`src/rtl/rob_drain_scheduler.sv`:
```
// rtl/rob_drain_scheduler.sv - in-order release sequencer for buffered R bursts.
// Optional protocol checker and sticky err port: define ROB_SCHED_CHK_EN.
module rob_drain_scheduler #(
    parameter int NUM_UIDS = 16,
    parameter int ID_WIDTH = 4,
    parameter int CNT_W    = $clog2(NUM_UIDS + 1)
) (
    input  logic                clk,
    input  logic                rst_n,
    input  logic                issue_valid,
    input  logic [ID_WIDTH-1:0] issue_uid,
    output logic                issue_ready,
    input  logic                cmpl_valid,
    input  logic [ID_WIDTH-1:0] cmpl_uid,
    output logic                free_req,
    output logic [ID_WIDTH-1:0] uid_to_free,
    input  logic                free_ack,
    input  logic                pop_last,
    output logic [CNT_W-1:0]    outstanding,
`ifdef ROB_SCHED_CHK_EN
    output logic                busy,
    output logic                err
`else
    output logic                busy
`endif
);

    localparam int PTR_W = (NUM_UIDS > 1) ? $clog2(NUM_UIDS) : 1;

    typedef enum logic {IDLE, DRAIN} state_t;

    state_t              state;
    logic [ID_WIDTH-1:0] q [NUM_UIDS];
    logic [PTR_W-1:0]    head;
    logic [PTR_W-1:0]    tail;
    logic [PTR_W-1:0]    head_next;
    logic [PTR_W-1:0]    tail_next;
    logic [CNT_W-1:0]    count;
    logic [NUM_UIDS-1:0] done;
    logic [ID_WIDTH-1:0] head_uid;
    logic                issue_fire;
    logic                retire;

    assign head_uid    = q[head];
    assign issue_ready = (count != CNT_W'(NUM_UIDS));
    assign issue_fire  = issue_valid & issue_ready;
    assign retire      = (state == DRAIN) & free_ack & pop_last;
    assign head_next   = (head == PTR_W'(NUM_UIDS - 1)) ? '0 : head + PTR_W'(1);
    assign tail_next   = (tail == PTR_W'(NUM_UIDS - 1)) ? '0 : tail + PTR_W'(1);
    assign outstanding = count;
    assign busy        = (state == DRAIN);

    // Order queue, pointers, occupancy and completion bits.
    always_ff @(posedge clk or negedge rst_n) begin
        if (!rst_n) begin
            for (int i = 0; i < NUM_UIDS; i++) begin
                q[i] <= '0;
            end
            head  <= '0;
            tail  <= '0;
            count <= '0;
            done  <= '0;
        end else begin
            if (issue_fire) begin
                q[tail] <= issue_uid;
                tail    <= tail_next;
            end
            if (retire) begin
                head <= head_next;
            end
            case ({issue_fire, retire})
                2'b10:   count <= count + CNT_W'(1);
                2'b01:   count <= count - CNT_W'(1);
                default: count <= count;
            endcase
            // Completion set is applied last so it wins over a same-cycle clear.
            if (retire) begin
                done[head_uid] <= 1'b0;
            end
            if (issue_fire) begin
                done[issue_uid] <= 1'b0;
            end
            if (cmpl_valid) begin
                done[cmpl_uid] <= 1'b1;
            end
        end
    end

    always_ff @(posedge clk or negedge rst_n) begin
        if (!rst_n) begin
            state       <= IDLE;
            free_req    <= 1'b0;
            uid_to_free <= '0;
        end else begin
            case (state)
                IDLE: begin
                    uid_to_free <= head_uid;
                    if ((count != '0) && done[head_uid]) begin
                        state    <= DRAIN;
                        free_req <= 1'b1;
                    end
                end
                DRAIN: begin
                    if (free_ack && pop_last) begin
                        state    <= IDLE;
                        free_req <= 1'b0;
                    end
                end
                default: begin
                    state    <= IDLE;
                    free_req <= 1'b0;
                end
            endcase
        end
    end

`ifdef ROB_SCHED_CHK_EN
    logic [NUM_UIDS-1:0] pending;

    always_ff @(posedge clk or negedge rst_n) begin
        if (!rst_n) begin
            pending <= '0;
            err     <= 1'b0;
        end else begin
            if (retire) begin
                pending[head_uid] <= 1'b0;
            end
            if (issue_fire) begin
                pending[issue_uid] <= 1'b1;
            end
            if ((issue_valid && !issue_ready) ||
                (cmpl_valid && (!pending[cmpl_uid] || done[cmpl_uid])) ||
                (free_ack && !free_req)) begin
                err <= 1'b1;
            end
        end
    end
`endif

endmodule

```
`config.mk`:
```
export PLATFORM = ihp-sg13g2
export DESIGN_NAME = rob_drain_scheduler
export DESIGN_NICKNAME = d
export VERILOG_FILES = /design/src/rtl/rob_drain_scheduler.sv
export SDC_FILE = /design/constraint.sdc
export NUM_CORES = 1
export LEC_CHECK = 0
export ABC_CLOCK_PERIOD_IN_PS = 1650
export BUFFER_PORTS_ARGS = -buffer_cell sg13g2_buf_4
export CORE_MARGIN = 20
export CORE_UTILIZATION = 54
export CTS_CLUSTER_DIAMETER = 50
export DETAILED_ROUTE_END_ITERATION = 8
export MAX_ROUTING_LAYER = Metal4
export PLACE_DENSITY = 0.74
export SLEW_MARGIN = 20
export SYNTH_ARGS = -nofsm -noshare
export SYNTH_HDL_FRONTEND = slang
export SYNTH_SLANG_ARGS = --single-unit
```
`constraint.sdc`:
```
create_clock -name clk -period 1.65 [get_ports clk]
set_input_delay 0.33 -clock clk [delete_from_list [all_inputs] [get_ports clk]]
set_output_delay 0.33 -clock clk [all_outputs]
set_load 0.01 [all_outputs]
```
# == Word level (Yosys, flattened, before mapping) ==
# Index checks and enable logic that the tools add are counted.
# word_totals
wordCells,89
ff_bits,99
out_inout_bits,12
in_bits,14
# classes
mux,26
reduce_logical,9
order_cmp,9
addsub,4
n_eq_ne,7
bitwise_logic,11
# op_table
op,n
64-bit bitwise mux,1
16-bit two-way mux,3
16-bit AND,2
16-bit inverter,2
4-bit two-way mux,5
4-bit binary-select mux with 4-bit select,1
4-bit demux with 4-bit select,1
16-bit bitwise OR,1
4-bit by 5-bit less-than comparator with 1-bit output (second input constant),3
1-bit demux with 4-bit select,3
4-bit by 1-bit >= comparator with 1-bit output (second input constant),3
5-bit >= comparator (second input constant),2
4-bit inverter with 5-bit output,2
5-bit case mux with 2 select lines,1
4-bit by 1-bit adder with 4-bit output (second input constant),2
4-bit equality test (second input constant),2
1-bit two-way mux,8
1-bit logical AND,6
5-bit by 1-bit adder with 5-bit output (second input constant),1
5-bit by 1-bit less-than comparator with 1-bit output (second input constant),1
5-bit inequality test (second input constant),1
5-bit nonzero test,1
5-bit by 1-bit subtractor with 5-bit output (second input constant),1
1-bit binary-select mux with 4-bit select,1
9 further kinds,12

# == Logic depth before layout (Yosys ltp) ==
# Gate-level depths: netlist of the first run.
# logic_depth
word_depth,15
depth_mapped,10
depth_no_buf,7

# == Worst setup path before layout of the first run ==
# OpenSTA, ideal clock, no wires.
# synth_path
path_type,flip-flop to flip-flop
start,register head[0]
end,"register state, in the netlist busy"
slack_ns,0.236
setup_ns,0.132
t_required_ns,1.518
path_stages_with_launch,10
n_path_buf,2
arrival_time_ns,1.282
period_less_slack_ns,1.414
cell_sequence,dfrbpq_1 -> buf_16 -> mux4_1 -> mux2_1 -> nor2_2 -> nand2b_2 -> buf_8 -> mux4_1 -> a22oi_1 -> nand4_1
# synth_via
elab_chain_len,9
# synth_rtl
element,line,text
"start, declared",34,logic [PTR_W-1:0] head;
"start signal, assigned",69,head <= head_next;
4-bit inverter with 5-bit output (not written as such),44,assign head_uid = q[head];
4-bit binary-select mux with 4-bit select,44,
4-bit two-way mux (not written as such) (2 in series),44,
1-bit binary-select mux with 4-bit select,98,if ((count != '0) && done[head_uid]) begin
1-bit two-way mux (not written as such),98,
1-bit logical AND,98,
1-bit two-way mux,98,
1-bit case mux with 2 select lines,95,case (state)
"end signal, assigned",91,state <= IDLE;
"end signal, assigned",99,state <= DRAIN;
"end signal, assigned",105,state <= IDLE;
"end, declared",32,state_t state;
# No other way between the ends. The select of a mux whose other input is x is not followed.
# A chain may end at the register's enable or synchronous reset.

# == Final worst setup path of the first run ==
# layout_path
start,register head[0]
end,register free_req
# layout_via
elab_chain_len,9
# layout_rtl
element,line,text
4-bit inverter with 5-bit output (not written as such),44,
4-bit binary-select mux with 4-bit select,44,
4-bit two-way mux (not written as such) (2 in series),44,
1-bit binary-select mux with 4-bit select,98,
1-bit two-way mux (not written as such),98,
1-bit logical AND,98,
2-bit inequality test (no line),n/a,
2-bit AND reduction (no line),n/a,
"end signal, assigned",100,free_req <= 1'b1;
"end signal, assigned",106,free_req <= 1'b0;
"end signal, assigned",111,free_req <= 1'b0;
"end, declared",15,"output logic free_req,"
# No other way between the ends. The select of a mux whose other input is x is not followed.

==> reports/metrics.yaml, run 1 <==
final_layout:
  fin_nets: 522
  regArea_um2: 4860
  fill_cells: 848
  insertedDiodeCount: 0
  final_core_util_pct: 60.6
  multi_input_area_um2: 3960
  fin_cells: 519
  drive_above_1_share_pct: 15.4
  layout-area-overhead-vs-synth_pct: 9.41
floorplan:
  initial_core_util_pct: 55.4
  die-area_um2: 29500
  placement_rows: 34
  die_h_um: 172
  die_w_um: 172
  ios: 26
  core_um2: 16900
  n_tap_cell: 0
cts:
  path_clk_slew_ns: 0.04
  htreeDepth: 4
  clkSinkCount: 99
  cts-root-buf: "buf_4"
  cts_tree: "done"
  clockBufferDepth: 2
  clock_latency_ns: 0.34
  cts_buffers: 17
place:
  port_buffers: 25
  pre_cts_ws_ns: -0.0374
  hpwl_mm: 12.5
  placed_cells: 481
  gp_congestion: 0.584
route:
  avgViaCountPerCell: 6.89
  drtPass1Iterations: 4
  wire_per_inst_um: 31.4
  drtIter0Drc: 209
  ant_nets: 0
  wl_mm: 16.3
  route.detailed.drc: 0
  vias: 3575
timing:
  fin_crit_sh_pct: 95.7
  setup_slack_ns: 0.0704
  fin_skew_ns: 0.00509
  fin_tns_setup_ns: 0
  hold_violations: 0
  drv_fanout: 1
  worst_slew_pin_slew_ns: 0.349
  setup_violations: 0
  finalCriticalPeriod_ns: 1.58
  maxSlewViolCount: 0
  rsz0062_at_grt: "false"
  fmax_mhz: 633
  max_slew_margin_pct: 86.1
yosys:
  synth_flop_cell: "dfrbpq_1"
  avgSynthCellArea_um2: 21.4
  yosysUniqueCellTypes: 34
  synth_warnings: 1
  seq_area_frac_synth_pct: 51.8
  syn-num-nets: 451
  syn-cell-area_um2: 9370
  synth_cells: 437
  ys_ff_latch: 99
run:
  cap_viol_max_count: 0
worst_setup_path:
  path_max_fanout: 7
  r2r_end: "free_req$_DFFE_PN0P_"
  critical_path_class: "flop to flop"
  r2r_cells: 8
  cp.arrival_ns: 1.80
  timing.rr.start: "head[0]$_DFFE_PN0P_"
  critPathCaptureType: "flop"
  r2r_slack_ns: 0.07
  required_ns: 1.87
  crit_end: "free_req$_DFFE_PN0P_"
  startpoint: "head[0]$_DFFE_PN0P_"
  critPathLaunchType: "flop"
pwr:
  power_density_nw_per_um2: 1010
  ir_drop_mv: 16.5
  finalPower_mw: 10.3
  cellLeakagePower_nw: 481
outcome:
  violations: "max-fanout violations"
  status: "finished, violations left"
global_route:
  grt_start_max_net_pins: 17
  grt.overflow.total: 0
  grt_usage_pct: 10.7
  grt_pass1_wl_mm: 25.6
  antenna_found_initial: 0
  grt_pass1_vias: 3721
worst_hold_path:
  hp-class: "input port to async pin"
-- critical path, cell delays in order (launching register included) --
cell      delay [ns]
dfrbpq_2        0.25
buf_1           0.15
mux4_1          0.27
mux2_1          0.14
mux2_1          0.19
or2_1           0.15
inv_1           0.07
nand4_1         0.16
nand4_1         0.07
-- placed cells by master, fill, tap and decap left out, types with 10 or more instances in the layout --
| cell type | count |
|---|---|
| inv_1 | 39 |
| buf_8 | 17 |
| nor3_1 | 10 |
| mux4_1 | 17 |
| a21oi_1 | 12 |
| buf_1 | 49 |
| xnor2_1 | 10 |
| o21ai_1 | 34 |
| dfrbpq_1 | 96 |
| mux2_1 | 76 |
| buf_4 | 27 |
| nand2_1 | 26 |
-- final cells by class --
cell class	instances	share of cell area, %
sequential	99	47.4
multi-input combinational	280	38.6
timing repair buffer	84	8.09
clock buffer	17	3.82
inverter	26	1.38
clock inverter	13	0.690
-- flip-flops by register name, indices dropped and copies added (netlist names) --
register	cells
q	64
done	16
outstanding	5
head	4
tail	4
uid_to_free	4
busy	1
free_req	1
-- report_power, final --
part / switching, mW / internal [mW] / total [mW]
logic: 1.59 / 1.95 / 3.54
registers: 0.532 / 4.86 / 5.39
clock network: 0.614 / 0.756 / 1.37
total: 2.73 / 7.57 / 10.3
-- metal layers --
layer | wire (µm) | up-vias | GRT usage (%)
Metal1 | - | 1785 | -
Metal2 | 8380 | 1676 | 19.8
Metal3 | 7260 | 114 | 11.9
Metal4 | 671 | 0 | 0.109
Metal5 | 0 | - | -
-- Yosys cell counts, types with 2 or more instances --
cell type	number	area (µm²)
nor2_2	5	54.4
nor3_1	10	90.7
nor3_2	6	98.0
nand2b_1	6	54.4
o21ai_1	34	308
buf_8	5	118
dfrbpq_1	99	4850
or2_1	8	72.6
mux2_1	76	1380
nand3_1	9	81.6
buf_4	3	43.5
nand2_2	7	76.2
buf_1	18	131
and3_1	2	25.4
nand4_1	5	54.4
xor2_1	4	58.1
and2_1	6	54.4
mux4_1	17	648
buf_16	2	90.7
or3_1	4	50.8
xnor2_1	10	145
a221oi_1	5	72.6
a21o_1	5	63.5
nand2_1	26	189
inv_1	26	142
nor2b_1	6	54.4
nor4_2	5	109
nor2_1	8	58.1
buf_2	4	36.3
a21oi_1	12	109
-- per-stage QoR --
| stage | instance area (µm²) | hold slack (ns) |
|---|---|---|
| after floorplan | 9370 | 0.262 |
| after global placement | 9710 | 0.276 |
| after detailed placement | 9710 | 0.281 |
| after CTS | 10200 | 0.195 |
| after global routing | 10200 | 0.185 |
| final | 10200 | 0.203 |
-- cells by family (layout without fill, tap and decap cells) --
logic type      after synthesis  count (layout)  synth area share [%]
simple gates                116             116                  12.4
flops                        99              99                  51.8
mux                          93              93                  21.6
buf+inv                      58             140                  5.98
compound gates               57              57                  6.02
xor+xnor                     14              14                  2.17
-- how the worst min path moves through the flow --
stage,startpoint,end,depth (start not counted),slack [ns]
after floorplan,q[20]$_DFFE_PN0P_,q[20]$_DFFE_PN0P_,2,0.26
after global routing,rst_n,q[54]$_DFFE_PN0P_,1,0.19
after CTS,rst_n,q[46]$_DFFE_PN0P_,1,0.20
final,rst_n,q[54]$_DFFE_PN0P_,1,0.20
after detailed placement,q[52]$_DFFE_PN0P_,q[52]$_DFFE_PN0P_,2,0.28
after global placement,q[36]$_DFFE_PN0P_,q[36]$_DFFE_PN0P_,2,0.28
-- timing repair --
item,CTS,global route
setup buffers,0,8
pin swaps,0,3
hold buffers,0,0
endpoints found under the setup margin,10,17
resized for setup,2,5
Power figures use the tool's default switching activity.
==> inputs of run 2 (changes only) <==
--- a/config.mk
+++ b/config.mk
@@ -13,6 +13,7 @@
 export DETAILED_ROUTE_END_ITERATION = 8
 export MAX_ROUTING_LAYER = Metal4
 export PLACE_DENSITY = 0.74
+export REMOVE_ABC_BUFFERS = 1
 export SLEW_MARGIN = 20
 export SYNTH_ARGS = -nofsm -noshare
 export SYNTH_HDL_FRONTEND = slang
==> run 2 against run 1 <==
  * Hold slack improved by 0.0015 ns
  * The flow still finishes with violations (max-fanout violations)
  * Non-clock buffer count decreased by 6
  * Clock-buffer cell count unchanged
==> reports/metrics.yaml, run 2 (same netlist as run 1, synthesis figures left out) <==
cts:
  clock_latency_ns: 0.34
  clockBufferDepth: 2
  cts-root-buf: "buf_4"
  cts_hold_buffers: 0
  cts_tree: "done"
  clkSinkCount: 99
  cts_buffers: 17
  path_clk_slew_ns: 0.04
  htreeDepth: 4
pwr:
  pwr-share-clk_pct: 13.3
  sw_frac_of_total_pct: 26.6
  internal_power_mw: 7.57
  cellLeakagePower_nw: 485
  finalPower_mw: 10.3
  p_switching_mw: 2.74
  ir_drop_mv: 13.1
  p_comb_share_pct: 34.2
  power_density_nw_per_um2: 1010
  p_seq_share_pct: 52.5
global_route:
  grtUsagemetal2_pct: 19.5
  grt_pass1_vias: 3865
  grt.overflow.total: 0
  top_usage_layer: "Metal2"
  use_metal3_pct: 13.2
  grt_usage_pct: 11.1
  grt_pass1_wl_mm: 26.2
  use_metal4_pct: 0.0938
  antenna_found_initial: 0
  grt_start_max_net_pins: 17
run:
  cap_viol_max_count: 0
outcome:
  status: "finished, violations left"
  violations: "max-fanout violations"
place:
  hpwl_mm: 12.9
  gp_congestion: 0.591
  port_buffers: 25
final_layout:
  final_core_util_pct: 60.6
  regArea_um2: 4850
  drive_above_1_share_pct: 15.2
  fill_cells: 830
  mostFrequentLayoutCells: "dfrbpq_1, mux2_1, buf_1, inv_1, o21ai_1"
  layout-area-overhead-vs-synth_pct: 9.41
  largest_register_ffs: 64
  fin_nets: 516
  multi_input_area_um2: 3960
  regMostFlops: "q"
  final_common_cell: "dfrbpq_1"
  insertedDiodeCount: 0
worst_setup_path:
  critPathLaunchType: "flop"
  path_max_fanout: 7
  startpoint: "head[0]$_DFFE_PN0P_"
  r2r_end: "free_req$_DFFE_PN0P_"
  r2r_cells: 8
  required_ns: 1.87
  timing.rr.start: "head[0]$_DFFE_PN0P_"
  critical_path_class: "flop to flop"
  r2r_slack_ns: 0.08
  cp.arrival_ns: 1.79
  critPathCaptureType: "flop"
timing:
  worst_slew_pin_slew_ns: 0.362
  rsz0062_at_grt: "false"
  drv_fanout: 1
  maxSlewViolCount: 0
  setup_violations: 0
  hold_violations: 0
  max_slew_margin_pct: 85.6
  fin_crit_sh_pct: 95.1
  fin_skew_ns: 0.00619
  fmax_mhz: 637
  finalCriticalPeriod_ns: 1.57
floorplan:
  placement_rows: 34
  die_h_um: 172
  die-area_um2: 29500
  core_um2: 16900
  n_tap_cell: 0
  initial_core_util_pct: 55.4
  ios: 26
  die_w_um: 172
route:
  avgViaCountPerCell: 6.94
  wl_metal2_mm: 7.98
  drtIter0Drc: 145
  wl_metal4_um: 775
  metal3_length_mm: 7.77
  vias: 3558
  route.detailed.drc: 0
  wl_mm: 16.5
  wire_per_inst_um: 32.2
  drtPass1Iterations: 4
  ant_nets: 0
worst_hold_path:
  hp-class: "input port to flop"
  min_to: "q[32]$_DFFE_PN0P_"
  worstHoldPathCells: 2
  min_from: "issue_uid[0]"
## run 2: metal layers
| layer | vias to the layer above | part of all wire (%) |
|---|---|---|
| Metal1 | 1778 | - |
| Metal2 | 1678 | 48 |
| Metal3 | 102 | 47 |
| Metal5 | - | 0 |
| Metal4 | 0 | 4.7 |
## run 2: worst max-delay path: stages (launching register included)
cell and delay [ns]:
dfrbpq_2 0.25, buf_1 0.15, mux4_1 0.27, mux2_1 0.13, mux2_1 0.17, or2_1 0.15, inv_1 0.08, nand4_1 0.17
nand4_1 0.07
## run 2: final cells by class
type | instances | share of cell area (%)
Clock inverter | 13 | 0.690
Clock buffer | 17 | 3.82
Timing Repair Buffer | 78 | 8.14
Sequential cell | 99 | 47.4
Inverter | 26 | 1.38
Multi-Input combinational cell | 280 | 38.6
## run 2: worst max path at each step
stage	end	slack, ns	depth (start not counted)
after global routing	outstanding[4]$_DFFE_PN0P_	0.004	8
after CTS	done[2]$_DFF_PN0_	0.02	8
final	free_req$_DFFE_PN0P_	0.08	8
after global placement	done[10]$_DFF_PN0_	0.03	7
after detailed placement	done[10]$_DFF_PN0_	0.03	7
after floorplan	busy$_DFF_PN0_	-0.11	7
## run 2: through the flow
| stage | setup TNS, ns | area (µm²) | hold WS [ns] | setup slack (ns) | instances |
|---|---|---|---|---|---|
| after floorplan | -0.224 | 8950 | 0.262 | -0.112 | 405 |
| after CTS | 0 | 10200 | 0.195 | 0.0230 | 511 |
| after global routing | 0 | 10200 | 0.191 | 0.00401 | 513 |
| final | 0 | 10200 | 0.205 | 0.0803 | 513 |
| after global placement | 0 | 9740 | 0.272 | 0.0264 | 481 |
| after detailed placement | 0 | 9740 | 0.288 | 0.0309 | 481 |
## run 2: what timing repair did
item                       in CTS  in global routing
setup buffers                   0                  2
gates resized for setup         0                  3
setup endpoints to repair       0                 13
## run 2: power groups by stage
| stage | clock network (mW) | registers [mW] | logic (mW) |
|---|---|---|---|
| 2_1_floorplan | 0 | 5.37 | 2.44 |
| 3_3_place_gp | 0 | 5.43 | 3.40 |
| 5_1_grt | 1.48 | 5.50 | 3.80 |
| 4_1_cts | 1.39 | 5.41 | 3.50 |
| 6_report | 1.37 | 5.42 | 3.53 |
| 3_5_place_dp | 0 | 5.45 | 3.48 |
==> inputs of run 3 (changes only) <==
--- a/config.mk
+++ b/config.mk
@@ -7,12 +7,14 @@
 export LEC_CHECK = 0
 export ABC_CLOCK_PERIOD_IN_PS = 1650
 export BUFFER_PORTS_ARGS = -buffer_cell sg13g2_buf_4
+export CORE_ASPECT_RATIO = 1.1
 export CORE_MARGIN = 20
 export CORE_UTILIZATION = 54
+export CTS_BUF_LIST = sg13g2_buf_8
 export CTS_CLUSTER_DIAMETER = 50
 export DETAILED_ROUTE_END_ITERATION = 8
 export MAX_ROUTING_LAYER = Metal4
-export PLACE_DENSITY = 0.74
+export PLACE_DENSITY = 0.86
 export REMOVE_ABC_BUFFERS = 1
 export SLEW_MARGIN = 20
 export SYNTH_ARGS = -nofsm -noshare
==> run 3 against run 2 <==
  * The run still ends with max-fanout violations unresolved
  * Final area up 0.21%
  * Hold slack better by 0.086 ns
  * Total power up 1.4%
  * Flip-flop and latch count unchanged
  * Combinational power up 3%
  * Largest power group unchanged
  * Highest routed layer unchanged
==> reports/metrics.yaml, run 3 (same netlist as run 1, synthesis figures left out) <==
outcome:
  status: "finished, violations left"
  violations: "max-fanout violations"
final_layout:
  fin_cells: 514
  insertedDiodeCount: 0
  multi_input_area_um2: 3960
  regArea_um2: 4850
  layout-area-overhead-vs-synth_pct: 9.65
  final_core_util_pct: 62.0
  regMostFlops: "q"
  final_common_cell: "dfrbpq_1"
  largest_register_ffs: 64
  drive_above_1_share_pct: 16.1
  fill_cells: 769
  fin_nets: 517
  mostFrequentLayoutCells: "dfrbpq_1, mux2_1, buf_1, inv_1, o21ai_1"
timing:
  fin_skew_ns: 0.00350
  fin_tns_setup_ns: 0
  hold_violations: 0
  setup_slack_ns: 0.0758
  worst_slew_pin_slew_ns: 0.347
  drv_fanout: 1
  fmax_mhz: 635
  fin_crit_sh_pct: 95.4
  maxSlewViolCount: 0
  max_slew_margin_pct: 86.1
  setup_violations: 0
  finalCriticalPeriod_ns: 1.57
route:
  drtIter0Drc: 214
  drtPass1Iterations: 4
  ant_nets: 0
  avgViaCountPerCell: 7.01
  wl_mm: 16.5
  vias: 3603
  wire_per_inst_um: 32.0
  route.detailed.drc: 0
worst_setup_path:
  path_max_fanout: 8
  r2r_slack_ns: 0.08
  cp.arrival_ns: 1.66
  critPathLaunchType: "flop"
  r2r_cells: 9
  critical_path_class: "flop to flop"
  critPathCaptureType: "flop"
  max_stage_delay_ns: 0.25
  crit_chain: "buf_1 -> buf_8 -> mux4_1 -> mux2_1 -> mux2_2 -> nand2b_1 -> nor2_1 -> a22oi_1 -> nand4_1"
  timing.rr.start: "head[0]$_DFFE_PN0P_"
  cp_slowest_cell: "dfrbpq_2"
  r2r_end: "busy$_DFF_PN0_"
  required_ns: 1.74
cts:
  clock_latency_ns: 0.23
  path_clk_slew_ns: 0.03
  htreeDepth: 4
  clockBufferDepth: 2
  cts_buffers: 17
  cts-root-buf: "buf_8"
  cts_tree: "done"
  clkSinkCount: 99
pwr:
  internal_power_mw: 7.67
  pwr-share-clk_pct: 13.1
  ir_drop_mv: 10.4
  p_comb_share_pct: 34.8
  p_switching_mw: 2.79
  power_density_nw_per_um2: 1020
  cellLeakagePower_nw: 471
  p_seq_share_pct: 52.1
  sw_frac_of_total_pct: 26.7
floorplan:
  core_um2: 16600
  die_w_um: 166
  die-area_um2: 29500
  initial_core_util_pct: 56.5
  die_h_um: 178
  placement_rows: 35
  ios: 26
  n_tap_cell: 0
global_route:
  grt_start_max_net_pins: 17
  antenna_found_initial: 0
  grt_pass1_wl_mm: 25.7
  grt.overflow.total: 0
  grt_pass1_vias: 3742
  grt_usage_pct: 10.7
place:
  placed_cells: 476
  hpwl_mm: 12.9
  port_buffers: 25
  pre_cts_ws_ns: -0.0480
  gp_congestion: 0.623
run:
  cap_viol_max_count: 0
worst_hold_path:
  min_from: "q[52]$_DFFE_PN0P_"
  worstHoldPathCells: 2
  hp-class: "flop to flop"
  min_to: "q[52]$_DFFE_PN0P_"
-- run 3: through the flow --
step | hold slack, ns | power [mW] | cell area, µm²
finish | 0.291 | 10.5 | 10300
global placement | 0.272 | 8.71 | 9680
floorplan | 0.262 | 7.81 | 8950
global route | 0.293 | 10.9 | 10300
CTS | 0.295 | 10.3 | 10200
detailed placement | 0.288 | 8.88 | 9680
-- run 3: worst max-delay path by stage --
| stage | startpoint | to |
|---|---|---|
| after floorplan | head[0]$_DFFE_PN0P_ | busy$_DFF_PN0_ |
| after global placement | head[0]$_DFFE_PN0P_ | done[9]$_DFF_PN0_ |
| after detailed placement | head[1]$_DFFE_PN0P_ | done[9]$_DFF_PN0_ |
| after CTS | head[0]$_DFFE_PN0P_ | done[9]$_DFF_PN0_ |
| after global routing | head[0]$_DFFE_PN0P_ | free_req$_DFFE_PN0P_ |
| final | head[0]$_DFFE_PN0P_ | busy$_DFF_PN0_ |
-- run 3: final cells by class --
type | count | share of cell area [%]
Inverter | 26 | 1.40
Timing Repair Buffer | 79 | 8.16
Multi-Input combinational cell | 280 | 38.6
Clock inverter | 13 | 0.689
Sequential cell | 99 | 47.3
Clock buffer | 17 | 3.90
-- run 3: routing by layer --
layer / GRT usage (%) / part of all wire (%) / wire length (µm)
Metal3: 12.1 / 43 / 7020
Metal4: 0.352 / 4.3 / 713
Metal2: 19.4 / 53 / 8730
Metal5: - / 0 / 0
-- run 3: critical path, delay by kind of cell (launching register included) --
family	cells	cell delay [ns]
mux	3	0.54
compound gates	1	0.12
buf+inv	2	0.21
flops	1	0.25
simple gates	3	0.31
-- run 3: what timing repair did --
action / in CTS / in global routing
gates resized for setup: 3 / 9
setup endpoints to repair: 9 / 14
cloned: 0 / 0
hold buffers: 0 / 0
pin swaps: 0 / 5
setup buffers: 0 / 8
-- run 3: power groups by stage --
| stage | clock (mW) | sequential [mW] | combinational (mW) |
|---|---|---|---|
| after global routing | 1.46 | 5.56 | 3.89 |
| after CTS | 1.38 | 5.46 | 3.44 |
| after floorplan | 0 | 5.37 | 2.44 |
| after detailed placement | 0 | 5.48 | 3.41 |
| final | 1.37 | 5.45 | 3.64 |
| after global placement | 0 | 5.43 | 3.28 |
